`src/rtl/uart_word_tx.sv`:
```
// 8N1 UART transmitter that sends NUM_BYTES of a 32-bit word, LSB byte first.
// Optional even parity bit per byte when UART_TX_PARITY_EN is defined.
module uart_word_tx #(
  parameter int unsigned CLKS_PER_BIT = 234,
  parameter int unsigned NUM_BYTES    = 1
) (
  input  logic        clk,
  input  logic        rst,
  input  logic        start,
  input  logic [31:0] data,
  output logic        tx,
  output logic        busy,
  output logic        done
);

  localparam int unsigned DATA_W = 32;
  localparam int unsigned BAUD_W = $clog2(CLKS_PER_BIT) + 1;
  localparam int unsigned BIT_W  = 3;
  localparam int unsigned BYTE_W = 2;

  if (CLKS_PER_BIT < 2 || NUM_BYTES < 1 || NUM_BYTES > 4) begin : g_param_check
    $error("uart_word_tx: illegal CLKS_PER_BIT or NUM_BYTES");
  end

`ifdef UART_TX_PARITY_EN
  typedef enum logic [2:0] {S_IDLE, S_START, S_DATA, S_PARITY, S_STOP} state_t;
`else
  typedef enum logic [1:0] {S_IDLE, S_START, S_DATA, S_STOP} state_t;
`endif

  state_t              r_state, w_state_n;
  logic [BAUD_W-1:0]   r_baud, w_baud_n;
  logic [BIT_W-1:0]    r_bit, w_bit_n;
  logic [BYTE_W-1:0]   r_byte, w_byte_n;
  logic [DATA_W-1:0]   r_shift, w_shift_n;
  logic                r_tx, w_tx_n;
  logic                r_busy, w_busy_n;
  logic                r_done, w_done_n;
  logic                w_last_tick;
`ifdef UART_TX_PARITY_EN
  logic                r_par, w_par_n;
`endif

  assign w_last_tick = (r_baud == BAUD_W'(CLKS_PER_BIT - 1));

  // Next-state and next-output logic; tx/busy/done are registered from these.
  always_comb begin
    w_state_n = r_state;
    w_baud_n  = r_baud;
    w_bit_n   = r_bit;
    w_byte_n  = r_byte;
    w_shift_n = r_shift;
    w_tx_n    = r_tx;
    w_busy_n  = r_busy;
    w_done_n  = 1'b0;
`ifdef UART_TX_PARITY_EN
    w_par_n   = r_par;
`endif
    if (r_state != S_IDLE) begin
      w_baud_n = w_last_tick ? '0 : r_baud + BAUD_W'(1);
    end
    case (r_state)
      S_IDLE: begin
        if (start) begin
          w_state_n = S_START;
          w_shift_n = data;
          w_baud_n  = '0;
          w_bit_n   = '0;
          w_byte_n  = '0;
          w_tx_n    = 1'b0;
          w_busy_n  = 1'b1;
`ifdef UART_TX_PARITY_EN
          w_par_n   = ^data[7:0];
`endif
        end
      end
      S_START: begin
        if (w_last_tick) begin
          w_state_n = S_DATA;
          w_bit_n   = '0;
          w_tx_n    = r_shift[0];
        end
      end
      S_DATA: begin
        if (w_last_tick) begin
          w_shift_n = r_shift >> 1;
          if (r_bit == BIT_W'(7)) begin
`ifdef UART_TX_PARITY_EN
            w_state_n = S_PARITY;
            w_tx_n    = r_par;
`else
            w_state_n = S_STOP;
            w_tx_n    = 1'b1;
`endif
          end else begin
            w_bit_n = r_bit + BIT_W'(1);
            w_tx_n  = r_shift[1];
          end
        end
      end
`ifdef UART_TX_PARITY_EN
      S_PARITY: begin
        if (w_last_tick) begin
          w_state_n = S_STOP;
          w_tx_n    = 1'b1;
        end
      end
`endif
      S_STOP: begin
        if (w_last_tick) begin
          if (r_byte == BYTE_W'(NUM_BYTES - 1)) begin
            w_state_n = S_IDLE;
            w_tx_n    = 1'b1;
            w_busy_n  = 1'b0;
            w_done_n  = 1'b1;
          end else begin
            // Next byte already sits in the low 8 bits after eight shifts.
            w_state_n = S_START;
            w_byte_n  = r_byte + BYTE_W'(1);
            w_tx_n    = 1'b0;
`ifdef UART_TX_PARITY_EN
            w_par_n   = ^r_shift[7:0];
`endif
          end
        end
      end
      default: begin
        w_state_n = S_IDLE;
      end
    endcase
  end

  always_ff @(posedge clk or posedge rst) begin
    if (rst) begin
      r_state <= S_IDLE;
      r_baud  <= '0;
      r_bit   <= '0;
      r_byte  <= '0;
      r_shift <= '0;
      r_tx    <= 1'b1;
      r_busy  <= 1'b0;
      r_done  <= 1'b0;
`ifdef UART_TX_PARITY_EN
      r_par   <= 1'b0;
`endif
    end else begin
      r_state <= w_state_n;
      r_baud  <= w_baud_n;
      r_bit   <= w_bit_n;
      r_byte  <= w_byte_n;
      r_shift <= w_shift_n;
      r_tx    <= w_tx_n;
      r_busy  <= w_busy_n;
      r_done  <= w_done_n;
`ifdef UART_TX_PARITY_EN
      r_par   <= w_par_n;
`endif
    end
  end

  assign tx   = r_tx;
  assign busy = r_busy;
  assign done = r_done;

endmodule
```
`config.mk`:
```
export PLATFORM = ihp-sg13g2
export DESIGN_NAME = uart_word_tx
export DESIGN_NICKNAME = d
export VERILOG_FILES = /design/src/rtl/uart_word_tx.sv
export SDC_FILE = /design/constraint.sdc
export NUM_CORES = 1
export LEC_CHECK = 0
export BUFFER_PORTS_ARGS = -buffer_cell sg13g2_buf_1
export CAP_MARGIN = 40
export CORE_MARGIN = 35
export CORE_UTILIZATION = 51
export DETAILED_ROUTE_END_ITERATION = 10
export GPL_TIMING_DRIVEN = 0
export PLACE_DENSITY_LB_ADDON = 0.1
export SYNTH_ARGS = -nofsm -noshare
export SYNTH_HDL_FRONTEND = slang
export SYNTH_SLANG_ARGS = --single-unit
```
`constraint.sdc`:
```
create_clock -name clk -period 2 [get_ports clk]
set_input_delay 0.2 -clock clk [delete_from_list [all_inputs] [get_ports clk]]
set_output_delay 0.2 -clock clk [all_outputs]
set_load 0.005 [all_outputs]
```
== Yosys cells after proc, flatten, opt, wreduce, memory -nomap -nowiden ==
Cells that the tools add are included.
Operators by class
  add/sub/neg operators: 3
  equality and inequality tests: 13
  muxes and demuxes: 36
  reductions and logical operators: 12
Operator list (count)
  $mux W32: 2
  $pmux W32 S2: 1
  $mux W9: 4
  $mux W2: 8
  $ne A2 B2 Y1 const B: 8
  $mux W1: 12
  $mux W3: 4
  $reduce_and A4 Y1: 3
  $reduce_and A5 Y1: 2
  $add A9 B1 Y9 const B: 1
  $eq A9 B8 Y1 const B: 1
  $pmux W3 S3: 1
  $pmux W2 S4: 1
  $reduce_bool A2 Y1: 3
  $eq A2 B2 Y1 const B: 2
  $logic_not A2 Y1: 2
  $pmux W1 S4: 1
  $pmux W2 S2: 1
  $add A3 B1 Y3 const B: 1
  $eq A3 B3 Y1 const B: 1
  $reduce_and A3 Y1: 1
  $reduce_bool A3 Y1: 1
  $add A2 B1 Y2 const B: 1
  $eq A2 B1 Y1 const B: 1
  $pmux W1 S2: 1
Storage, ports and cells
  bits in registers: 51
  output and inout port bits: 3

== Longest topological paths before layout ==
Gate-level depths: netlist of run 1.
  depth in word-level cells: 5
  mapped depth: 8

== Least setup slack after synthesis of run 1 ==
No wires, ideal clock.
  path type: reg-to-reg
  start point: register r_baud[3]
  end point: register r_byte[1]
  setup time: 0.119 ns
  arrival: 1.056 ns
  required time: 1.881 ns
  setup slack: 0.825 ns
  cell stages (with the launch flop): 6
  path through: dfrbpq_1 -> and2_2 -> nand4_1 -> nor4_1 -> mux2_1 -> nor2b_2
Between the ends
  longest elaborated chain between the ends: 3
RTL lines
  from (decl): line 32  | logic [BAUD_W-1:0] r_baud, w_baud_n;
  from (signal assigned): line 148  | r_baud <= w_baud_n;
  $eq A9 B8 Y1: line 44  | assign w_last_tick = (r_baud == BAUD_W'(CLKS_PER_BIT - 1));
  $ne A2 B2 Y1 (no source line)
  $reduce_and A4 Y1 (no source line)
  to (signal assigned): line 150  | r_byte <= w_byte_n;
  to (decl): line 34  | logic [BYTE_W-1:0] r_byte, w_byte_n;
Every way passes these cells.
A chain may end at the register's enable or synchronous reset.

== Worst setup path in the final report of run 1 ==
  start point: register r_state[0]
  end point: register r_shift[17]
Between the ends
  longest elaborated chain between the ends: 3
  elaborated cells on any way between the ends: 7
  those cells by class: eq/ne: 3; mux: 1; reduce/logical: 3
RTL lines
  from (decl): line 31  | state_t r_state, w_state_n;
  from (signal assigned): line 147  | r_state <= w_state_n;
  $eq A2 B2 Y1 / $logic_not A2 Y1 (equally long branches): line 62  | case (r_state)
  $ne A2 B2 Y1 (no source line) / $reduce_bool A2 Y1 (equally long branches)
  $reduce_and A3 Y1 (no source line)
  to (signal assigned): line 151  | r_shift <= w_shift_n;
  to (decl): line 35  | logic [DATA_W-1:0] r_shift, w_shift_n;
Parallel ways exist; a longest one is shown, timed or not.

==> summary.txt, run 1 <==
Critical path
  • CP Launch Type: flop
  • RR Endpoint: r_shift[17]
  • Crit Path Max Fanout: 8
  • Worst setup EP type: flop
  • Reg2Reg Setup Slack: 400 ps
  • CP Data Required Time: 2100 ps
  • Reg2reg start: r_state[0]
  • Data arrival, critical path: 1700 ps
  • R2R cell count: 11
  • Crit path to: r_shift[17]
  • Critical Path Start: r_state[0]
  • Critical setup path kind: flop to flop

STA
  • Final Skew: 8.84 ps
  • Final setup viols: 0
  • Pins over their fanout limit: 0
  • Max frequency: 625 MHz
  • Total negative setup slack: 0 ps
  • Fin crit share: 0.801
  • Min Tclk post-route: 1600 ps
  • Final hold viol count: 0
  • Unrepaired setup endpoints after global routing: false
  • Final max-slew violation count: 0
  • Slew @ Worst Pin: 296 ps
  • Worst slew margin: 0.882

Power and ir drop
  • Max VDD drop: 4.05 mV
  • PwrDens: 344 nW/µm²
  • Final Power: 1870 µW
  • Leak pwr: 0.232 µW

Routing
  • DR vias/cell: 5.92
  • Detail-routed net length per standard cell: 24.2 µm
  • Metal4 wire length: 160 µm
  • Remaining DRCs: 0
  • 1st-iter DRT viols: 119
  • Antenna viol nets, final: 0
  • Number of detailed-route iterations in the first pass: 4
  • WL Metal2: 4730 µm
  • Vias: 2261
  • Metal3 WL post-DR: 4350 µm
  • Drt total wl: 9230 µm

Finish
  • Final nets: 414
  • Fill count: 482
  • # diodes: 0
  • Non-filler cells, final: 382
  • Layout cell share with drive strength beyond 1: 0.0576
  • Final Util: 0.618
  • Area Growth Syn to Fin: 12.9%

Placement
  • IO buf count: 37
  • Post-placement cell count: 368
  • RD Place Congestion: 0.511
  • Half-perimeter wire length after placement: 7340 µm

Yosys
  • Mapped Area: 4820 µm²
  • Synth area leaders: dfrbpq_1, o21ai_1, a21oi_1, nand2_1, nor2b_1
  • Yosys top cell area share: 0.519
  • Synth unique cells: 28
  • Yosys warns: 1
  • Syn_area_per_cell: 15.8 µm²
  • Ys flop type: dfrbpq_1
  • Cell taking the most area after synthesis: dfrbpq_1
  • Yosys reg bits: 51
  • Mapped Cells: 304
  • Syn_nets: 339
  • Sequential area share after synthesis: 0.519

Floorplanning
  • Initial Util: 0.548
  • FP Rows: 24
  • I/O Pins: 38
  • Die Wd: 167 µm
  • # Taps: 0
  • Core Box Area: 8800 µm²
  • DIE AREA: 28000 µm²
  • Die H: 167 µm

CTS
  • Post-CTS sizing: 0
  • CTS clk-pin slew, worst paths: 50 ps
  • Hold Buf Count CTS: 0
  • CTS root buffer: buf_4
  • Clk buf depth: 2
  • Setup Fix Bufs, Post-CTS: 0
  • TritonCTS clock tree: built
  • Worst-skew pair later-pin latency: 240 ps
  • TritonCTS Buffers: 9
  • H-tree Lvls: 3
  • TritonCTS Sinks: 51

Status
  • Status: completed

Run
  • Max-cap violation count: 0

GRT
  • Largest net degree at the start of global routing: 9
  • Global route overflow: 0
  • Overall Global Routing Usage: 0.0445
  • First-pass GRT wire length: 14600 µm
  • Initial antenna violation count: 0
  • Vias in the first global route: 2396

Hold path
  • HP Class: input port to flop
## routing by layer
layer,part of all wire,vias up,GRT usage
Metal1,-,1224,-
Metal2,0.51,1013,0.104
Metal3,0.47,24,0.0754
Metal4,0.017,0,0.00109
Metal5,0,-,0
## where the power goes
| part | switching (µW) | internal (µW) |
|---|---|---|
| combinational | 37.4 | 34.4 |
| sequential | 10.3 | 1390 |
| clock | 231 | 174 |
## how the worst min path moves through the flow
stage,from,end,slack (ps),cells after the start
after floorplan,r_shift[31],r_shift[31],260,2
after global placement,r_shift[2],r_shift[2],270,2
after detailed placement,r_shift[14],r_shift[14],280,2
after CTS,data[31],r_shift[31],160,3
after global routing,data[31],r_shift[31],160,3
final,data[31],r_shift[31],160,3
## per-stage QoR
step	worst slack [ps]	hold WS (ps)	cell area, µm²
floorplan	700	261	4820
global placement	271	273	5090
detailed placement	409	277	5280
CTS	384	160	5440
global route	244	157	5440
finish	399	160	5440
## cell families (layout without fill, tap and decap cells)
family,Yosys count,count (layout),share of synthesized area
AO/OA/AOI/OAI,94,94,0.183
XOR/XNOR,2,2,0.00603
buffers and inverters,26,104,0.0460
flip-flops,51,51,0.519
multiplexers,4,4,0.0151
AND/OR/NAND/NOR,127,127,0.231
## cell usage in the layout (no fill, tap or decap)
| master | n |
|---|---|
| buf_4 | 15 |
| buf_1 | 74 |
| a221oi_1 | 1 |
| xnor2_1 | 1 |
| nand3b_1 | 3 |
| a21o_1 | 6 |
| nor2b_2 | 1 |
| mux2_1 | 4 |
| nand4_1 | 2 |
| a22oi_1 | 2 |
| inv_1 | 13 |
| or2_1 | 5 |
| nor2b_1 | 34 |
| dfrbpq_1 | 51 |
| nor4_1 | 1 |
| a21oi_1 | 40 |
| nor3_1 | 6 |
| and3_1 | 2 |
| nand3_1 | 6 |
| nor4_2 | 2 |
| xor2_1 | 1 |
| nor3_2 | 1 |
| and2_2 | 1 |
| nand2_1 | 44 |
| nand2b_1 | 7 |
| buf_2 | 2 |
| o21ai_1 | 45 |
| nor2_1 | 12 |
## registers in the layout, summed over array words and instances (netlist names)
| register | cells |
|---|---|
| busy | 1 |
| r_shift | 32 |
| tx | 1 |
| r_state | 2 |
| r_baud | 9 |
| done | 1 |
| r_byte | 2 |
| r_bit | 3 |
## cells in the mapped netlist (2+ instances only)
master and number:
dfrbpq_1 51, o21ai_1 45, nand2_1 44, a21oi_1 40
nor2b_1 34, nor2_1 12, buf_1 10, inv_1 8
nand2b_1 7, a21o_1 6, buf_4 6, nand3_1 6
nor3_1 6, or2_1 5, mux2_1 4, nand3b_1 3
a22oi_1 2, and3_1 2, buf_2 2, nand4_1 2
nor4_2 2
## cell type report
| cell class | instances | area [µm²] | area share |
|---|---|---|---|
| clock buffers | 9 | 131 | 0.0240 |
| clock inverters | 5 | 27.2 | 0.00500 |
| inverters | 8 | 43.5 | 0.00801 |
| multi-input cells | 227 | 2100 | 0.386 |
| flip-flops and latches | 51 | 2500 | 0.459 |
| plain buffers | 18 | 178 | 0.0327 |
| repair buffers | 64 | 464 | 0.0854 |
## worst max-delay path: stages, from the launching register on
cell and delay (ps):
dfrbpq_1 180, buf_1 70, buf_1 150, nand2b_1 130
nor2_1 90, a21oi_1 90, buf_2 100, buf_1 170
buf_4 150, buf_1 170, nand2_1 100, o21ai_1 60
Note: power is estimated with default switching activity, not from simulation.
==> run 2: changes to the inputs <==
clock period = 1.4 ns   (was 2 ns; I/O delays follow)
==> run 2 against run 1 <==
- total power is 43% higher
- sequential share of layout area is 1.0 points lower
- routed wire length is 2.2% higher
- worst setup slack worse by 350 ps
- clock-buffer cell count stayed put
- die area stayed put
- critical endpoint is now r_bit[1]
- largest cell class unchanged
==> summary.txt, run 2 (synthesized netlist as in run 1, its figures left out) <==
CTS
  • CTS clk-pin slew, worst paths: 50 ps
  • Hold Buf Count CTS: 0
  • TritonCTS Buffers: 9
  • Worst-skew pair later-pin latency: 240 ps
  • TritonCTS Sinks: 51
  • CTS root buffer: buf_4
  • Clk buf depth: 2
  • TritonCTS clock tree: built
  • H-tree Lvls: 3

Finish
  • Max reg flops: 32
  • Final nets: 420
  • Top Registers: r_shift (32), r_baud (9), r_bit (3)
  • Non-filler cells, final: 388
  • Layout cell share with drive strength beyond 1: 0.101
  • Most common cell after layout, fill and taps aside: buf_1
  • # diodes: 0
  • Most frequent cells in the layout: buf_1, dfrbpq_1, o21ai_1
  • Area Growth Syn to Fin: 15.6%
  • Top reg by flops: r_shift

STA
  • Fin worst setup slack: 47.0 ps
  • Hold_ws: 102 ps
  • Final max-slew violation count: 0
  • Min Tclk post-route: 1350 ps
  • Total negative setup slack: 0 ps
  • Slew @ Worst Pin: 295 ps
  • Final setup viols: 0
  • Final hold viol count: 0
  • Final Skew: 8.27 ps
  • Fin crit share: 0.966
  • Max frequency: 739 MHz
  • Worst slew margin: 0.882
  • Pins over their fanout limit: 0

Floorplanning
  • Initial Util: 0.548
  • # Taps: 0
  • FP Rows: 24
  • Die Wd: 167 µm
  • I/O Pins: 38
  • DIE AREA: 28000 µm²
  • Die H: 167 µm
  • Core Box Area: 8800 µm²

Status
  • Status: completed

GRT
  • Grt Metal4 use: 0.00109
  • GR peak layer: Metal2
  • Initial antenna violation count: 0
  • Vias in the first global route: 2407
  • Global route overflow: 0
  • Overall Global Routing Usage: 0.0450
  • First-pass GRT wire length: 14800 µm
  • Metal3 Resource Use GR: 0.0756
  • Metal2 usage: 0.106
  • Largest net degree at the start of global routing: 9

Critical path
  • CP Data Required Time: 1520 ps
  • CP max stage delay: 280 ps
  • Critical setup path kind: flop to flop
  • Worst setup EP type: flop
  • CP Launch Type: flop
  • Top delay family on crit path: simple AND/OR/NAND/NOR gates
  • CP Cell Sequence: and2_2, nand4_1, nor4_2, a221oi_1, a21o_1
  • Worst path slowest cell: nand4_1
  • Reg2reg start: r_baud[3]
  • Crit Path Max Fanout: 8
  • Critical Path Start: r_baud[3]
  • Worst path buffer plus inverter count: 0
  • Data arrival, critical path: 1470 ps

Routing
  • DR vias/cell: 5.92
  • Detail-routed net length per standard cell: 24.3 µm
  • Remaining DRCs: 0
  • Drt total wl: 9440 µm
  • Vias: 2298
  • 1st-iter DRT viols: 153
  • Number of detailed-route iterations in the first pass: 4
  • Antenna viol nets, final: 0

Placement
  • RD Place Congestion: 0.511
  • IO buf count: 37
  • Pre-CTS setup slack: -191 ps
  • Post-placement cell count: 368
  • Half-perimeter wire length after placement: 7340 µm

Run
  • Max-cap violation count: 0

Hold path
  • Hold Startpoint: data[31]
  • HP Class: input port to flop

Power and ir drop
  • Leak pwr: 0.224 µW
  • Max VDD drop: 5.79 mV
  • PwrDens: 480 nW/µm²
-- run 2: cell count changes in the layout (fill, tap and decap cells not counted), sizes merged --
cell  change
buf       +6
-- run 2: power by group --
part	switching, µW	internal, µW
sequential	14.7	1980
combinational	54.0	49.2
clock	328	248
-- run 2: final timing paths --
check,to,slack (ps),depth (start not counted)
setup / recovery,r_bit[1],50,5
hold / removal,r_shift[31],100,3
setup reg to reg,r_bit[1],50,5
hold reg to reg,r_shift[18],290,2
max in group asynchronous,r_shift[30],860,4
min in group asynchronous,r_state[0],380,4
-- run 2: tightest hold or removal path: cells and delay by family --
kind          cells  cell delay [ps]
simple gates      2              100
buf+inv           1               50
-- run 2: timing repair --
action	4_1_cts	5_1_grt
pin swaps	1	3
gates resized for setup	12	13
endpoints found under the setup margin	30	30
hold endpoints to repair	0	0
setup buffers	2	4
-- run 2: layer usage --
metal	wire, µm	part of all wire
Metal5	0	0
Metal4	159	0.017
Metal3	4350	0.46
Metal2	4930	0.52
-- run 2: layout make-up --
cell class	count	area, µm²
buffer	18	180
clock inverter	5	27.2
clock buffer	9	131
inverter	8	43.5
multi-input combinational	227	2120
timing repair buffer	70	572
fill	483	3230
sequential	51	2500
-- run 2: per-stage QoR --
step	area (µm²)	total power, µW	util
floorplan	4820	2080	-
detailed placement	5280	2120	0.600
global placement	5090	2120	0.578
CTS	5480	2680	0.623
global route	5570	2740	0.633
finish	5570	2670	0.633
